**src/rtl/disp_write_sched_pkg.sv**
```systemverilog
// Shared display-side definitions: digit geometry and the write-scheduler FSM states.
package disp_write_sched_pkg;

  localparam int unsigned NumDigits = 6;
  localparam int unsigned DigitW    = 4;
  localparam int unsigned FrameW    = NumDigits * DigitW;
  localparam int unsigned IdxW      = 3;

  typedef enum logic [1:0] {
    StIdle,
    StWrite,
    StHold
  } disp_state_e;

  // Digit idx of a packed frame; digit k occupies bits [4k+3:4k].
  function automatic logic [DigitW-1:0] frame_digit(input logic [FrameW-1:0] frame,
                                                    input logic [IdxW-1:0]   idx);
    return frame[{idx, 2'b00} +: DigitW];
  endfunction

endpackage

```
**src/rtl/disp_write_sched_if.sv**
```systemverilog
// Requester handshakes plus the digit-register write port driven by the scheduler.
interface disp_write_sched_if;
  import disp_write_sched_pkg::*;

  logic              a_valid;
  logic [FrameW-1:0] a_data;
  logic              a_ready;
  logic              b_valid;
  logic [FrameW-1:0] b_data;
  logic              b_ready;
  logic              en;
  logic [IdxW-1:0]   bit_sel;
  logic [DigitW-1:0] data_in;
  logic              busy;
  logic              frame_done;
  logic              last_grant;

  modport slave (
    input  a_valid, a_data, b_valid, b_data,
    output a_ready, b_ready, en, bit_sel, data_in, busy, frame_done, last_grant
  );

  modport master (
    output a_valid, a_data, b_valid, b_data,
    input  a_ready, b_ready, en, bit_sel, data_in, busy, frame_done, last_grant
  );

endinterface

```
**src/rtl/disp_write_sched_rr_arb2.sv**
```systemverilog
// Two-way round-robin arbiter; the pointer names the side that wins a tie (0 = A, 1 = B).
module rr_arb2 (
  input  logic       clk_i,
  input  logic       rst_i,
  input  logic [1:0] req_i,
  input  logic       en_i,
  output logic [1:0] gnt_o
);

  logic ptr_q, ptr_d;

  always_comb begin
    gnt_o = 2'b00;
    if (en_i) begin
      case (req_i)
        2'b01:   gnt_o = 2'b01;
        2'b10:   gnt_o = 2'b10;
        2'b11:   gnt_o = ptr_q ? 2'b10 : 2'b01;
        default: gnt_o = 2'b00;
      endcase
    end
    // After any grant the pointer favours the side that lost.
    ptr_d = ptr_q;
    if (gnt_o != 2'b00) ptr_d = gnt_o[0];
  end

  always_ff @(posedge clk_i) begin
    if (rst_i) ptr_q <= 1'b0;
    else       ptr_q <= ptr_d;
  end

endmodule

```
**src/rtl/disp_write_sched.sv**
```systemverilog
// Arbitrates two frame requesters and writes the granted frame into the six digit registers.
module disp_write_sched
  import disp_write_sched_pkg::*;
#(
  parameter int unsigned HOLD_CYCLES = 0
) (
  input logic              clk_50M,
  input logic              rst,
  disp_write_sched_if.slave bus
);

  localparam int unsigned HoldW = (HOLD_CYCLES > 0) ? $clog2(HOLD_CYCLES + 1) : 1;
  localparam logic [HoldW-1:0] HoldLoad = HoldW'(HOLD_CYCLES);
  localparam logic [IdxW-1:0]  LastIdx  = IdxW'(NumDigits - 1);

  disp_state_e       state_q, state_d;
  logic [IdxW-1:0]   idx_q, idx_d;
  logic [HoldW-1:0]  hold_q, hold_d;
  logic [FrameW-1:0] shadow_q, shadow_d;
  logic              last_grant_q, last_grant_d;
  logic              en_q, en_d;
  logic [IdxW-1:0]   bit_sel_q, bit_sel_d;
  logic [DigitW-1:0] data_in_q, data_in_d;
  logic              busy_q, busy_d;
  logic              frame_done_q, frame_done_d;
  logic [1:0]        gnt;

  rr_arb2 u_arb (
    .clk_i (clk_50M),
    .rst_i (rst),
    .req_i ({bus.b_valid, bus.a_valid}),
    .en_i  ((state_q == StIdle) && !rst),
    .gnt_o (gnt)
  );

  assign bus.a_ready = gnt[0];
  assign bus.b_ready = gnt[1];

  always_comb begin
    state_d      = state_q;
    idx_d        = idx_q;
    hold_d       = hold_q;
    shadow_d     = shadow_q;
    last_grant_d = last_grant_q;
    unique case (state_q)
      StIdle: begin
        if (gnt != 2'b00) begin
          shadow_d     = gnt[1] ? bus.b_data : bus.a_data;
          last_grant_d = gnt[1];
          idx_d        = '0;
          state_d      = StWrite;
        end
      end
      StWrite: begin
        if (idx_q == LastIdx) begin
          idx_d = '0;
          if (HOLD_CYCLES > 0) begin
            state_d = StHold;
            hold_d  = HoldLoad;
          end else begin
            state_d = StIdle;
          end
        end else begin
          idx_d = idx_q + 1'b1;
        end
      end
      StHold: begin
        if (hold_q <= HoldW'(1)) state_d = StIdle;
        else                     hold_d  = hold_q - HoldW'(1);
      end
      default: state_d = StIdle;
    endcase

    // Outputs are registered, so derive them from the upcoming state.
    en_d         = (state_d == StWrite);
    bit_sel_d    = en_d ? idx_d : '0;
    data_in_d    = en_d ? frame_digit(shadow_d, idx_d) : '0;
    frame_done_d = en_d && (idx_d == LastIdx);
    busy_d       = (state_d != StIdle);
  end

  always_ff @(posedge clk_50M) begin
    if (rst) begin
      state_q      <= StIdle;
      idx_q        <= '0;
      hold_q       <= '0;
      shadow_q     <= '0;
      last_grant_q <= 1'b0;
      en_q         <= 1'b0;
      bit_sel_q    <= '0;
      data_in_q    <= '0;
      busy_q       <= 1'b0;
      frame_done_q <= 1'b0;
    end else begin
      state_q      <= state_d;
      idx_q        <= idx_d;
      hold_q       <= hold_d;
      shadow_q     <= shadow_d;
      last_grant_q <= last_grant_d;
      en_q         <= en_d;
      bit_sel_q    <= bit_sel_d;
      data_in_q    <= data_in_d;
      busy_q       <= busy_d;
      frame_done_q <= frame_done_d;
    end
  end

  assign bus.en         = en_q;
  assign bus.bit_sel    = bit_sel_q;
  assign bus.data_in    = data_in_q;
  assign bus.busy       = busy_q;
  assign bus.frame_done = frame_done_q;
  assign bus.last_grant = last_grant_q;

endmodule

```
**src/flat_wrapper.sv**
```systemverilog
// flat-port wrapper written by rule: the top's interface ports become plain ports
module disp_write_sched_flat import disp_write_sched_pkg::*;
#(
  parameter int unsigned HOLD_CYCLES = 0
)
  (clk_50M, rst, bus_a_valid, bus_a_data, bus_b_valid, bus_b_data, bus_a_ready, bus_b_ready, bus_en, bus_bit_sel, bus_data_in, bus_busy, bus_frame_done, bus_last_grant);
  disp_write_sched_if bus_i ();
  input logic clk_50M;
  input logic rst;
  input wire logic [$bits(bus_i.a_valid)-1:0] bus_a_valid;
  input wire logic [$bits(bus_i.a_data)-1:0] bus_a_data;
  input wire logic [$bits(bus_i.b_valid)-1:0] bus_b_valid;
  input wire logic [$bits(bus_i.b_data)-1:0] bus_b_data;
  output wire logic [$bits(bus_i.a_ready)-1:0] bus_a_ready;
  output wire logic [$bits(bus_i.b_ready)-1:0] bus_b_ready;
  output wire logic [$bits(bus_i.en)-1:0] bus_en;
  output wire logic [$bits(bus_i.bit_sel)-1:0] bus_bit_sel;
  output wire logic [$bits(bus_i.data_in)-1:0] bus_data_in;
  output wire logic [$bits(bus_i.busy)-1:0] bus_busy;
  output wire logic [$bits(bus_i.frame_done)-1:0] bus_frame_done;
  output wire logic [$bits(bus_i.last_grant)-1:0] bus_last_grant;
  assign bus_i.a_valid = bus_a_valid;
  assign bus_i.a_data = bus_a_data;
  assign bus_i.b_valid = bus_b_valid;
  assign bus_i.b_data = bus_b_data;
  assign bus_a_ready = bus_i.a_ready;
  assign bus_b_ready = bus_i.b_ready;
  assign bus_en = bus_i.en;
  assign bus_bit_sel = bus_i.bit_sel;
  assign bus_data_in = bus_i.data_in;
  assign bus_busy = bus_i.busy;
  assign bus_frame_done = bus_i.frame_done;
  assign bus_last_grant = bus_i.last_grant;
  disp_write_sched #(.HOLD_CYCLES(HOLD_CYCLES)) u_core (.clk_50M(clk_50M), .rst(rst), .bus(bus_i));
endmodule
```
**config.mk**
```make
export PLATFORM = ihp-sg13g2
export DESIGN_NAME = disp_write_sched_flat
export DESIGN_NICKNAME = d
export VERILOG_FILES = /design/src/rtl/disp_write_sched_pkg.sv /design/src/rtl/disp_write_sched_if.sv /design/src/rtl/disp_write_sched_rr_arb2.sv /design/src/rtl/disp_write_sched.sv /design/src/flat_wrapper.sv
export SDC_FILE = /design/constraint.sdc
export NUM_CORES = 1
export LEC_CHECK = 0
export ABC_AREA = 1
export BUFFER_PORTS_ARGS = -buffer_cell sg13g2_buf_2
export CAP_MARGIN = 25
export CORE_MARGIN = 20
export CORE_UTILIZATION = 40
export CTS_CLUSTER_DIAMETER = 40
export CTS_CLUSTER_SIZE = 7
export DETAILED_ROUTE_END_ITERATION = 12
export PLACE_DENSITY_LB_ADDON = 0.2
export SYNTH_ARGS = -nofsm -noshare
export SYNTH_HDL_FRONTEND = slang
export SYNTH_SLANG_ARGS = --single-unit
```
**constraint.sdc**
```tcl
create_clock -name clk_50M -period 1.8 [get_ports clk_50M]
set_clock_uncertainty 0.15 [all_clocks]
set_input_delay 0.18 -clock clk_50M [delete_from_list [all_inputs] [get_ports clk_50M]]
set_output_delay 0.18 -clock clk_50M [all_outputs]
set_load 0.05 [all_outputs]
```
== After elaboration in Yosys (flattened, before gate mapping) ==
Cells that the tools add are included.
W data, S select, Z words.

* Flip-flop bits (word level): 41
* Latch bits: 0
* Memory bits (writable): 0
* ROM bits: 0
* Logic and storage cells: 40
* Memories kept: 0

* Add/sub/neg operators: 1
* Multiply operators: 0
* Divide/modulo/power cells: 0
* Order comparisons: 0
* Equal/unequal tests: 7
* Shifts and indexed selects: 1
* Muxes and demuxes: 12
* Bitwise logic cells: 1
* Reductions and logical operators: 8

{| class="wikitable"
|+ Operators with widths
! cell !! count
|-
| $mux W24 || 3
|-
| $shiftx A24 B6 Y4 || 1
|-
| $mux W2 || 4
|-
| $eq A2 B1 Y1 const B || 3
|-
| $eq A3 B3 Y1 const B || 2
|-
| $mux W3 || 2
|-
| $pmux W2 S3 || 1
|-
| $pmux W3 S2 || 1
|-
| $eq A2 B2 Y1 const B || 2
|-
| $pmux W2 S2 || 1
|-
| $reduce_bool A2 Y1 || 2
|-
| $add A3 B1 Y3 const B || 1
|-
| $logic_and A1 B1 Y1 || 2
|-
| $logic_not A2 Y1 || 1
|-
| $reduce_and A2 Y1 || 1
|-
| $reduce_or A2 Y1 || 1
|-
| $logic_not A1 Y1 || 1
|-
| $not A1 Y1 || 1
|}

== Depth between registers and ports, before layout ==
Gate-level depths: netlist of run 1.

* Word-level depth: 9
* Gate-level depth with buffers: 13
* Gate-level depth less buffers: 11

== Cells and area by module ==
A second synthesis of run 1 with hierarchy kept.

* Cell total of the unflattened synthesis: 308
* Area, all modules: 4189.4 um^2

{| class="wikitable"
|+ By module, submodules not included
! module !! instances !! cells each !! area an instance (um^2) !! sequential area each (um^2)
|-
| disp_write_sched || 1 || 296 || 4044.3 || 1812.6
|-
| rr_arb2 || 1 || 12 || 145.2 || 49.0
|}

== Worst setup path before layout of run 1 ==
OpenSTA, ideal clock, no wires.

* Path kind: flip-flop to flip-flop
* From: register, netlist name u_core.bus.busy
* To: register u_core.data_in_q[2] (netlist: u_core.bus.data_in[2])
* Setup time: 129 ps
* Data arrival time: 1425 ps
* Path slack: 96 ps
* Cell stages (with the launch flop): 11
* Cells stage by stage: dfrbpq_1 > buf_4 > nor2_2 > nand3_1 > inv_1 > a21oi_1 > o21ai_1 > nor2_1 > nor2_1 > o21ai_1 > a21oi_1

{| class="wikitable"
|+ RTL lines
! element !! line !! source
|-
| end signal, assigned || disp_write_sched.sv:102 || <nowiki>data_in_q <= data_in_d;</nowiki>
|-
| end, declared || disp_write_sched.sv:23 || <nowiki>logic [DigitW-1:0] data_in_q, data_in_d;</nowiki>
|}

==> results.md, run 1 <==
* Status: finished, final reports clean
* VDD IR max at about 5300 µV
* Most numerous cell on the critical path: buf_1
* Worst Hold Class: input pin to flop
* CP max stage delay at approximately 0.23 ns
* Fillers at ~600
* R2R Setup Slk at 0.13 ns
* Die ar. at ~19,000 µm²
* Leak at 280.4 nW
* First-pass GRT wire length at between 10,000 and 15,000 µm
* Max-fanout violation count at 0
* Cell area after layout at about 5000 µm²
* Die Ht at 138.6 µm
* Slowest cell on crit path: dfrbpq_1
* TritonRoute pass-1 iters at 4
* Drt drc at 0
* Clock latency on the worst-skew pair at 0.23 ns
* Area after DPL at 4868 µm²
* Unrepaired setup endpoints after global routing: false
* Startpoint types: flop
* CP endpoint: u_core.bus.data_in[0]
* # IOs at 65
* Total grt overflow at 0
* Metal4 wire length at ~160 µm
* # clock sinks at 38
* Crit path max fanout at 6
* Tmin final at ~1.7 ns
* Max_cap viols at 0
* Tightest Pin Transition at approximately 0.23 ns
* Crit-path cells: nor2_2, nand3_1, nand2_2, buf_1, nor2_1, o21ai_1, buf_1, nand2_1, a21oi_1
* CP required at 1.73 ns
* IO Port Bufs at 64
* Final worst path period share at slightly above 90%
* Ys Warns at 1
* Stages on the worst setup path at 9
* Setup TNS at 0 ns
* Crit path buf inv count at 2
* Initial DRC Count at just under 100
* Initial antenna violation count at 0
* Syn_area_per_cell at ~13 µm²
* Dpl cells at ~400
* Setup crit start: u_core.bus.busy
* Final setup violation count at 0
* GRT Total Usage at 6.615%
* Via Count at 2,137
* # diodes at 0
* Root Buffer Master: buf_4
* Number of global-route vias before repair at ~2,300
* Die Span X at approximately 140 µm
* Post-synth top area cell: dfrbpq_1
* Htree depth at 3
* Metal3 wire len at about 4000 µm
* WL/cell at around 21 µm
* Mapped cell area at 3890 µm²
* Synth Register Bits at 38
* Post-Route WL at slightly below 9000 µm
* Worst r2r path cells at 9
* Non-filler instance count after layout at 416
* Row cnt at 25
* CTS clk-pin slew, worst paths at 0.04 ns
* Gpl congestion at 0.4965
* Critical Setup Path Class: flop to flop
* Register area share after synthesis at a little under half
* Metal2 WL at 4820 µm
* Reg2reg start: u_core.bus.busy
* Cell variety after synth at 20
* Tap cells at 0
* Crit. End Element: flop
* Worst r2r dst: u_core.bus.data_in[0]
* TritonCTS clock tree: built
* Number of vias per cell at about 5.1
* HPWL after DPL at 7260 µm
* Startpoint of the most critical hold path: bus_a_valid
* CTS Buf Count at 9
* Top cells by area, synth: dfrbpq_1, nand2_1, nand3_1, a21oi_1, nor2_1
* Synthesized instance count at 289
* Post-layout net count at about 470
* P&R area growth vs syn at 29.24%
* Final Hold Fails at 0
* Max_slew headroom at between 90% and 100%
* Proportion of netlist area held by the largest area contributor at between 40% and 50%
* Core area at 9299 µm²
* Largest net degree at the start of global routing at 9
* Worst path top cell family by delay: simple AND/OR/NAND/NOR gates
* Slew Viols, Final at 0
* Fmax achieved at approximately 0.60 GHz
* Critical path arrival at between 1.5 and 2 ns
* PD cells at around 400 nW/µm²
* Main flop type after synthesis: dfrbpq_1
* Hold Slack at 0.09709 ns
* Post-route ant nets at 0
* Clock buffer depth at 2
* Initial core utilization at between 40% and 50%
* Fraction of layout cells with a size suffix above 1 at between 10% and 20%
* Final Total Pwr at 1.995 mW
[layout by cell type, fill, tap and decap left out, drive strengths merged, types with 2 or more instances in the layout]
| cell | Yosys | layout |
|---|---|---|
| dfrbpq | 38 | 38 |
| nand2 | 77 | 77 |
| nand3 | 32 | 32 |
| o21ai | 13 | 13 |
| inv | 13 | 15 |
| buf | 16 | 103 |
| nor2 | 35 | 35 |
| nor2b | 16 | 16 |
| tiehi | 1 | 38 |
| and2 | 8 | 8 |
| nand2b | 6 | 6 |
| a21oi | 30 | 30 |
| nor3 | 2 | 2 |
[per-stage QoR]
| step | setup WS (ns) | util (%) |
|---|---|---|
| 2_1_floorplan | 0.09588 | - |
| 3_3_place_gp | 0.1069 | 52.35 |
| 3_5_place_dp | 0.09334 | 52.35 |
| 4_1_cts | 0.1124 | 54.05 |
| 5_1_grt | 0.01331 | 54.07 |
| 6_report | 0.1291 | 54.07 |
[cell type report]
type,count,area [µm²],area share (%)
Clock inverter,2,10.89,0.2165
Sequential cell,38,1862,37.03
Timing Repair Buffer,95,854.6,17.00
Inverter,13,70.76,1.407
Tie cell,38,275.8,5.485
Clock buffer,9,130.6,2.598
Multi-Input combinational cell,221,1823,36.27
[Yosys cell counts (2+ instances only)]
master    number
buf_1         13
nand2_2        2
buf_2          2
inv_1         13
nand3_1       32
nand2_1       75
nor2b_1       16
and2_1         8
a21oi_1       30
nand2b_1       6
dfrbpq_1      38
o21ai_1       13
nor2_1        34
[worst reg2reg max path: stages, from the launching register on]
cell and delay (ns):
dfrbpq_1 0.23, nor2_2 0.08, nand3_1 0.21, nand2_2 0.15
buf_1 0.17, nor2_1 0.06, o21ai_1 0.11, buf_1 0.18
nand2_1 0.08, a21oi_1 0.10
[registers in the layout (all words and copies together), names as in the netlist]
register               count
u_core.bus.data_in         4
u_core.idx_q               3
u_core.bus.frame_done      1
u_core.shadow_q           24
u_core.bus.busy            1
u_core.bus.bit_sel         3
u_core.u_arb.ptr_q         1
u_core.bus.last_grant      1
[power breakdown]
group          switching (mW)  internal (mW)  total (mW)
sequential             0.0154           1.22        1.24
clock                   0.191          0.186       0.378
combinational           0.232          0.148       0.380
[cell families (layout without fill, tap and decap cells)]
kind of cell	count (synthesis)	count (layout)	synth area share, %
buf+inv	29	119	5.084
flops	38	38	47.85
simple gates	177	177	36.57
other cells	1	38	0.1866
compound gates	44	44	10.31
[layer usage]
layer   track usage, %  share of wire (%)  vias up
Metal5               0                  0        -
Metal4               0                1.8        0
Metal3           10.19                 44       30
Metal2           17.13                 54      934
Metal1               -                  -     1173
[worst min path at each step]
stage | to | cells after the start
floorplan | u_core.u_arb.ptr_q | 2
global placement | u_core.bus.last_grant | 2
detailed placement | u_core.bus.last_grant | 2
CTS | u_core.u_arb.ptr_q | 3
global route | u_core.shadow_q[19] | 3
finish | u_core.u_arb.ptr_q | 3
[timing repair]
action                     CTS  global route
resized for setup            0             1
setup endpoints to repair    0             2
hold buffers                 1             0
hold endpoints to repair     3             0
setup buffers                0             0
Note: power is estimated with default switching activity, not from simulation.
==> run 2: changes to the inputs <==
Clock period 1.8 ns to 1.4 ns, I/O delays scaled along.
==> results.md, run 2 (synthesis gave the netlist of run 1 again) <==
* Max-fanout violation count at 0
* Hold Slack at 0.04909 ns
* Worst Hold Path EP: u_core.shadow_q[11]
* Via Count at approximately 2,200
* Row cnt at 25
* Fillers at approximately 550
* Initial antenna violation count at 0
* Largest net degree at the start of global routing at 9
* Metal2 WL at about 5100 µm
* Critical path arrival at 1.36 ns
* Final setup violation count at 2
* Storage element area at 1865 µm²
* # IOs at between 60 and 70
* Tmin final at between 1 and 1.5 ns
* Die Span X at 138.6 µm
* Worst Hold Class: input pin to flop
* Reg with most FFs: u_core.shadow_q
* Core area at roughly 9300 µm²
* CTS Buf Count at 9
* HPWL after DPL at approximately 7500 µm
* Number of vias per cell at 4.769
* Multi-input logic area at approximately 1900 µm²
* Worst r2r path cells at 10
* Clock buffer depth at 2
* Clock latency on the worst-skew pair at roughly 0.23 ns
* Slew Viols, Final at 0
* Htree depth at 3
* Cell area after layout at 5701 µm²
* TritonCTS clock tree: built
* GRT Total Usage at a little over 7%
* Initial DRC Count at 134
* Unrepaired setup endpoints after global routing: true
* Die ar. at a little under 20,000 µm²
* # diodes at 0
* Leak at about 250 nW
* P&R area growth vs syn at 46.55%
* CTS clk-pin slew, worst paths at roughly 0.04 ns
* Post-Route WL at around 9500 µm
* PD cells at ~480 nW/µm²
* Area after DPL at roughly 5300 µm²
* Fraction of layout cells with a size suffix above 1 at about 28%
* Drt drc at 0
* # clock sinks at 38
* Die Ht at 138.6 µm
* Most common cell after layout, fill and taps aside: buf_2
* Crit. End Element: flop
* First-pass GRT wire length at 15,040 µm
* Crit-path cells: nor2_2, nand3_1, nand3_1, a22oi_1, buf_1, nor2_2, inv_2, nor2_1, o21ai_1, a21oi_1
* Final Hold Fails at 0
* Max_cap viols at 0
* Critical Setup Path Class: flop to flop
* CP required at 1.36 ns
* Tightest Pin Transition at roughly 0.19 ns
* Post-layout net count at between 500 and 600
* WL/cell at 20.40 µm
* Fmax achieved at roughly 0.71 GHz
* Crit path max fanout at 4
* Number of global-route vias before repair at between 2,000 and 2,500
* Root Buffer Master: buf_4
* Final WS setup at -0.001528 ns
* Post-route ant nets at 0
* CP max stage delay at around 0.2 ns
* Gpl congestion at just over 0.5
* IO Port Bufs at 64
* Total grt overflow at 0
* Hold path cells at 5
* Metal4 wire length at between 200 and 300 µm
* Max reg flops at 24
* Slowest cell on crit path: dfrbpq_2
* Worst r2r dst: u_core.bus.data_in[2]
* Reg2reg start: u_core.bus.busy
* Startpoint of the most critical hold path: bus_a_data[11]
* Tap cells at 0
* Initial core utilization at 41.83%
* Max_slew headroom at 92.39%
* Final worst path period share at 100.1%
* R2R Setup Slk at -0.002 ns
* VDD IR max at ~5400 µV
* Status: complete, but fails checks
* Startpoint types: flop
* Violations in the final reports: setup timing
* Metal3 wire len at 4119 µm
* Setup TNS at -0.001969 ns
* TritonRoute pass-1 iters at 4
* Most frequent cells in the layout: buf_2, nand2_1, buf_1
-- run 2: critical path: cells and delay by family (launching register included) --
kind / cells / cell delay [ns]
buf+inv: 2 / 0.15
flops: 1 / 0.20
compound gates: 3 / 0.27
simple gates: 5 / 0.51
-- run 2: worst max-delay path by stage --
stage	depth (start not counted)	end	start
3_3_place_gp	12	u_core.bus.data_in[3]	rst
6_report	10	u_core.bus.data_in[2]	u_core.bus.busy
3_5_place_dp	13	u_core.bus.data_in[3]	rst
2_1_floorplan	9	u_core.bus.data_in[0]	u_core.bus.busy
5_1_grt	12	u_core.bus.data_in[0]	u_core.bus.busy
4_1_cts	12	u_core.bus.data_in[3]	u_core.bus.busy
-- run 2: per-stage QoR --
| stage | power [mW] | setup WS [ns] | std cells | utilization, % |
|---|---|---|---|---|
| detailed placement | 2.171 | -0.1016 | 445 | 56.64 |
| floorplan | 1.922 | -0.1209 | 326 | - |
| finish | 2.759 | -0.001528 | 468 | 61.31 |
| CTS | 2.759 | -0.01239 | 469 | 60.59 |
| global route | 2.899 | -0.1419 | 468 | 61.31 |
| global placement | 2.164 | -0.08616 | 445 | 56.64 |
-- run 2: final cells by class --
| class | count | area share (%) |
|---|---|---|
| Clock buffer | 14 | 2.928 |
| Clock inverter | 2 | 0.1910 |
| Inverter | 13 | 1.496 |
| Multi-Input combinational cell | 221 | 33.74 |
| Sequential cell | 38 | 32.72 |
| Tie cell | 38 | 4.838 |
| Timing Repair Buffer | 142 | 24.09 |
-- run 2: per-layer routing --
layer | track usage, % | up-vias | part of all wire, %
Metal2 | 18.48 | 925 | 54
Metal3 | 10.80 | 30 | 43
Metal5 | 0 | - | 0.16
Metal1 | - | 1275 | -
Metal4 | 0.09662 | 2 | 2.9
-- run 2: report_power, final --
part	internal (mW)	total, mW	switching (mW)
clock network	0.280	0.546	0.266
logic	0.281	0.623	0.342
registers	1.57	1.59	0.0179
total	2.13	2.76	0.625
-- run 2: what timing repair did --
action | CTS | global route
resized for setup | 29 | 19
setup buffers | 8 | 0
endpoints found under the setup margin | 6 | 9
pin swaps | 22 | 4
hold buffers | 1 | 0
hold endpoints to repair | 2 | 0
==> run 3: changes to the inputs <==
Settings changed: CTS_BUF_LIST from default to sg13g2_buf_16, SETUP_SLACK_MARGIN from default to 0.4.
==> results.md, run 3 (synthesis gave the netlist of run 1 again) <==
* Status: complete, but fails checks
* Violations in the final reports: setup timing
* # diodes at 0
* Root Buffer Master: buf_16
* Max-fanout violation count at 0
* Metal4 Usage GRT at 0%
* Drt drc at 0
* Die Ht at ~140 µm
* Setup TNS at -1.155 ns
* Number of vias per cell at ~5.1
* Row cnt at 25
* Initial core utilization at 41.83%
* Crit path max fanout at 8
* CTS clk-pin slew, worst paths at about 0.02 ns
* Die ar. at 19,210 µm²
* HPWL after DPL at approximately 7600 µm
* Tightest Pin Transition at around 0.22 ns
* Fmax achieved at between 0.6 and 0.7 GHz
* Crit. End Element: flop
* P&R area growth vs syn at 71.50%
* Final Hold Fails at 0
* Clock buffer depth at 2
* Final Total Pwr at 3.734 mW
* Post-Route WL at ~11,000 µm
* Final WS setup at -0.1211 ns
* Largest net degree at the start of global routing at 9
* Fraction of layout cells with a size suffix above 1 at a little under two fifths
* Htree depth at 3
* Number of global-route vias before repair at between 2,000 and 3,000
* Gpl congestion at between 0.5 and 0.6
* Dpl cells at between 400 and 500
* Final setup violation count at 15
* Max reg flops at 24
* Critical Setup Path Class: flop to flop
* Worst r2r path cells at 12
* # IOs at 65
* Initial DRC Count at 149
* Place WS at -0.1439 ns
* Leak at around 230 nW
* GRT Total Usage at 7.643%
* Metal3 GRT Util at between 10% and 20%
* Startpoint of the most critical hold path: bus_a_data[11]
* VDD IR max at ~12,000 µV
* Tap cells at 0
* R2R Setup Slk at -0.12 ns
* Post-route ant nets at 0
* Reg with most FFs: u_core.shadow_q
* IO Port Bufs at between 60 and 70
* Hold buffer count at cts at 0
* Initial antenna violation count at 0
* Total grt overflow at 0
* Via Count at 2,499
* Worst r2r dst: u_core.bus.data_in[3]
* # clock sinks at 38
* Non-filler instance count after layout at ~500
* Hold Slack at roughly 0.11 ns
* Worst Hold Class: input pin to flop
* Die Span X at 138.6 µm
* Most common cell after layout, fill and taps aside: buf_2
* Worst Hold Path EP: u_core.shadow_q[11]
* Cell area after layout at 6672 µm²
* CTS Buf Count at 9
* TritonCTS clock tree: built
* CP required at roughly 1.3 ns
* Metal2 usage at between 20% and 30%
* Reg2reg start: u_core.bus.busy
* Post-layout net count at 540
* WL/cell at around 22 µm
* Hold path cells at 5
* Area after DPL at about 5300 µm²
* Clock latency on the worst-skew pair at 0.16 ns
* First-pass GRT wire length at about 17,000 µm
* Max_slew headroom at between 90% and 100%
* Final worst path period share at 108.6%
* Critical path arrival at about 1.4 ns
* Most frequent cells in the layout: buf_2, buf_1, nand2_1
* Startpoint types: flop
* Unrepaired setup endpoints after global routing: true
* Slew Viols, Final at 0
* GR peak layer: Metal2
* Layout Utilization at a little under three quarters
* Max_cap viols at 0
* PD cells at approximately 560 nW/µm²
* TritonRoute pass-1 iters at 4
* Core area at around 9300 µm²
* Tmin final at between 1.5 and 2 ns
run 3: worst max-delay path by stage:
| stage | startpoint | to | slack (ns) | depth (start not counted) |
|---|---|---|---|---|
| 6_report | u_core.bus.busy | u_core.bus.data_in[3] | -0.12 | 12 |
| 5_1_grt | u_core.bus.busy | u_core.bus.data_in[3] | -0.21 | 12 |
| 4_1_cts | u_core.bus.busy | u_core.bus.data_in[2] | -0.02 | 12 |
| 3_5_place_dp | rst | u_core.bus.data_in[2] | -0.14 | 13 |
| 3_3_place_gp | rst | u_core.bus.data_in[2] | -0.10 | 12 |
| 2_1_floorplan | u_core.bus.busy | u_core.bus.data_in[0] | -0.12 | 9 |
run 3: metal layers:
layer / vias up / wire length [µm]
Metal1: 1330 / -
Metal2: 1102 / 6066
Metal3: 67 / 4252
Metal4: 0 / 398
Metal5: - / 0
run 3: layout make-up:
class                           instances  area [µm²]
Timing Repair Buffer                  167        1854
Multi-Input combinational cell        221        2105
Clock inverter                          7       38.10
Clock buffer                            9       408.2
Inverter                               13       125.2
Tie cell                               38       275.8
Fill cell                             425        2627
Sequential cell                        38        1865
run 3: worst max-delay path, stage by stage (launching register included):
cell,delay (ns)
dfrbpq_2,0.19
nor2_2,0.07
nand3_1,0.18
buf_1,0.13
buf_2,0.10
nand4_1,0.05
nand2_1,0.09
buf_4,0.11
nand2_1,0.04
nand3_1,0.08
nand2_1,0.07
nand2_2,0.06
a21oi_1,0.07
run 3: where the power goes:
| part | switching [mW] | internal [mW] |
|---|---|---|
| clock | 0.389 | 0.948 |
| sequential | 0.0188 | 1.58 |
| combinational | 0.408 | 0.391 |
| total | 0.816 | 2.92 |
run 3: what timing repair did:
action / in CTS / in global routing
pin swaps: 38 / 18
gates cloned: 0 / 0
setup buffers: 24 / 13
resized for setup: 93 / 19
setup endpoints to repair: 40 / 40
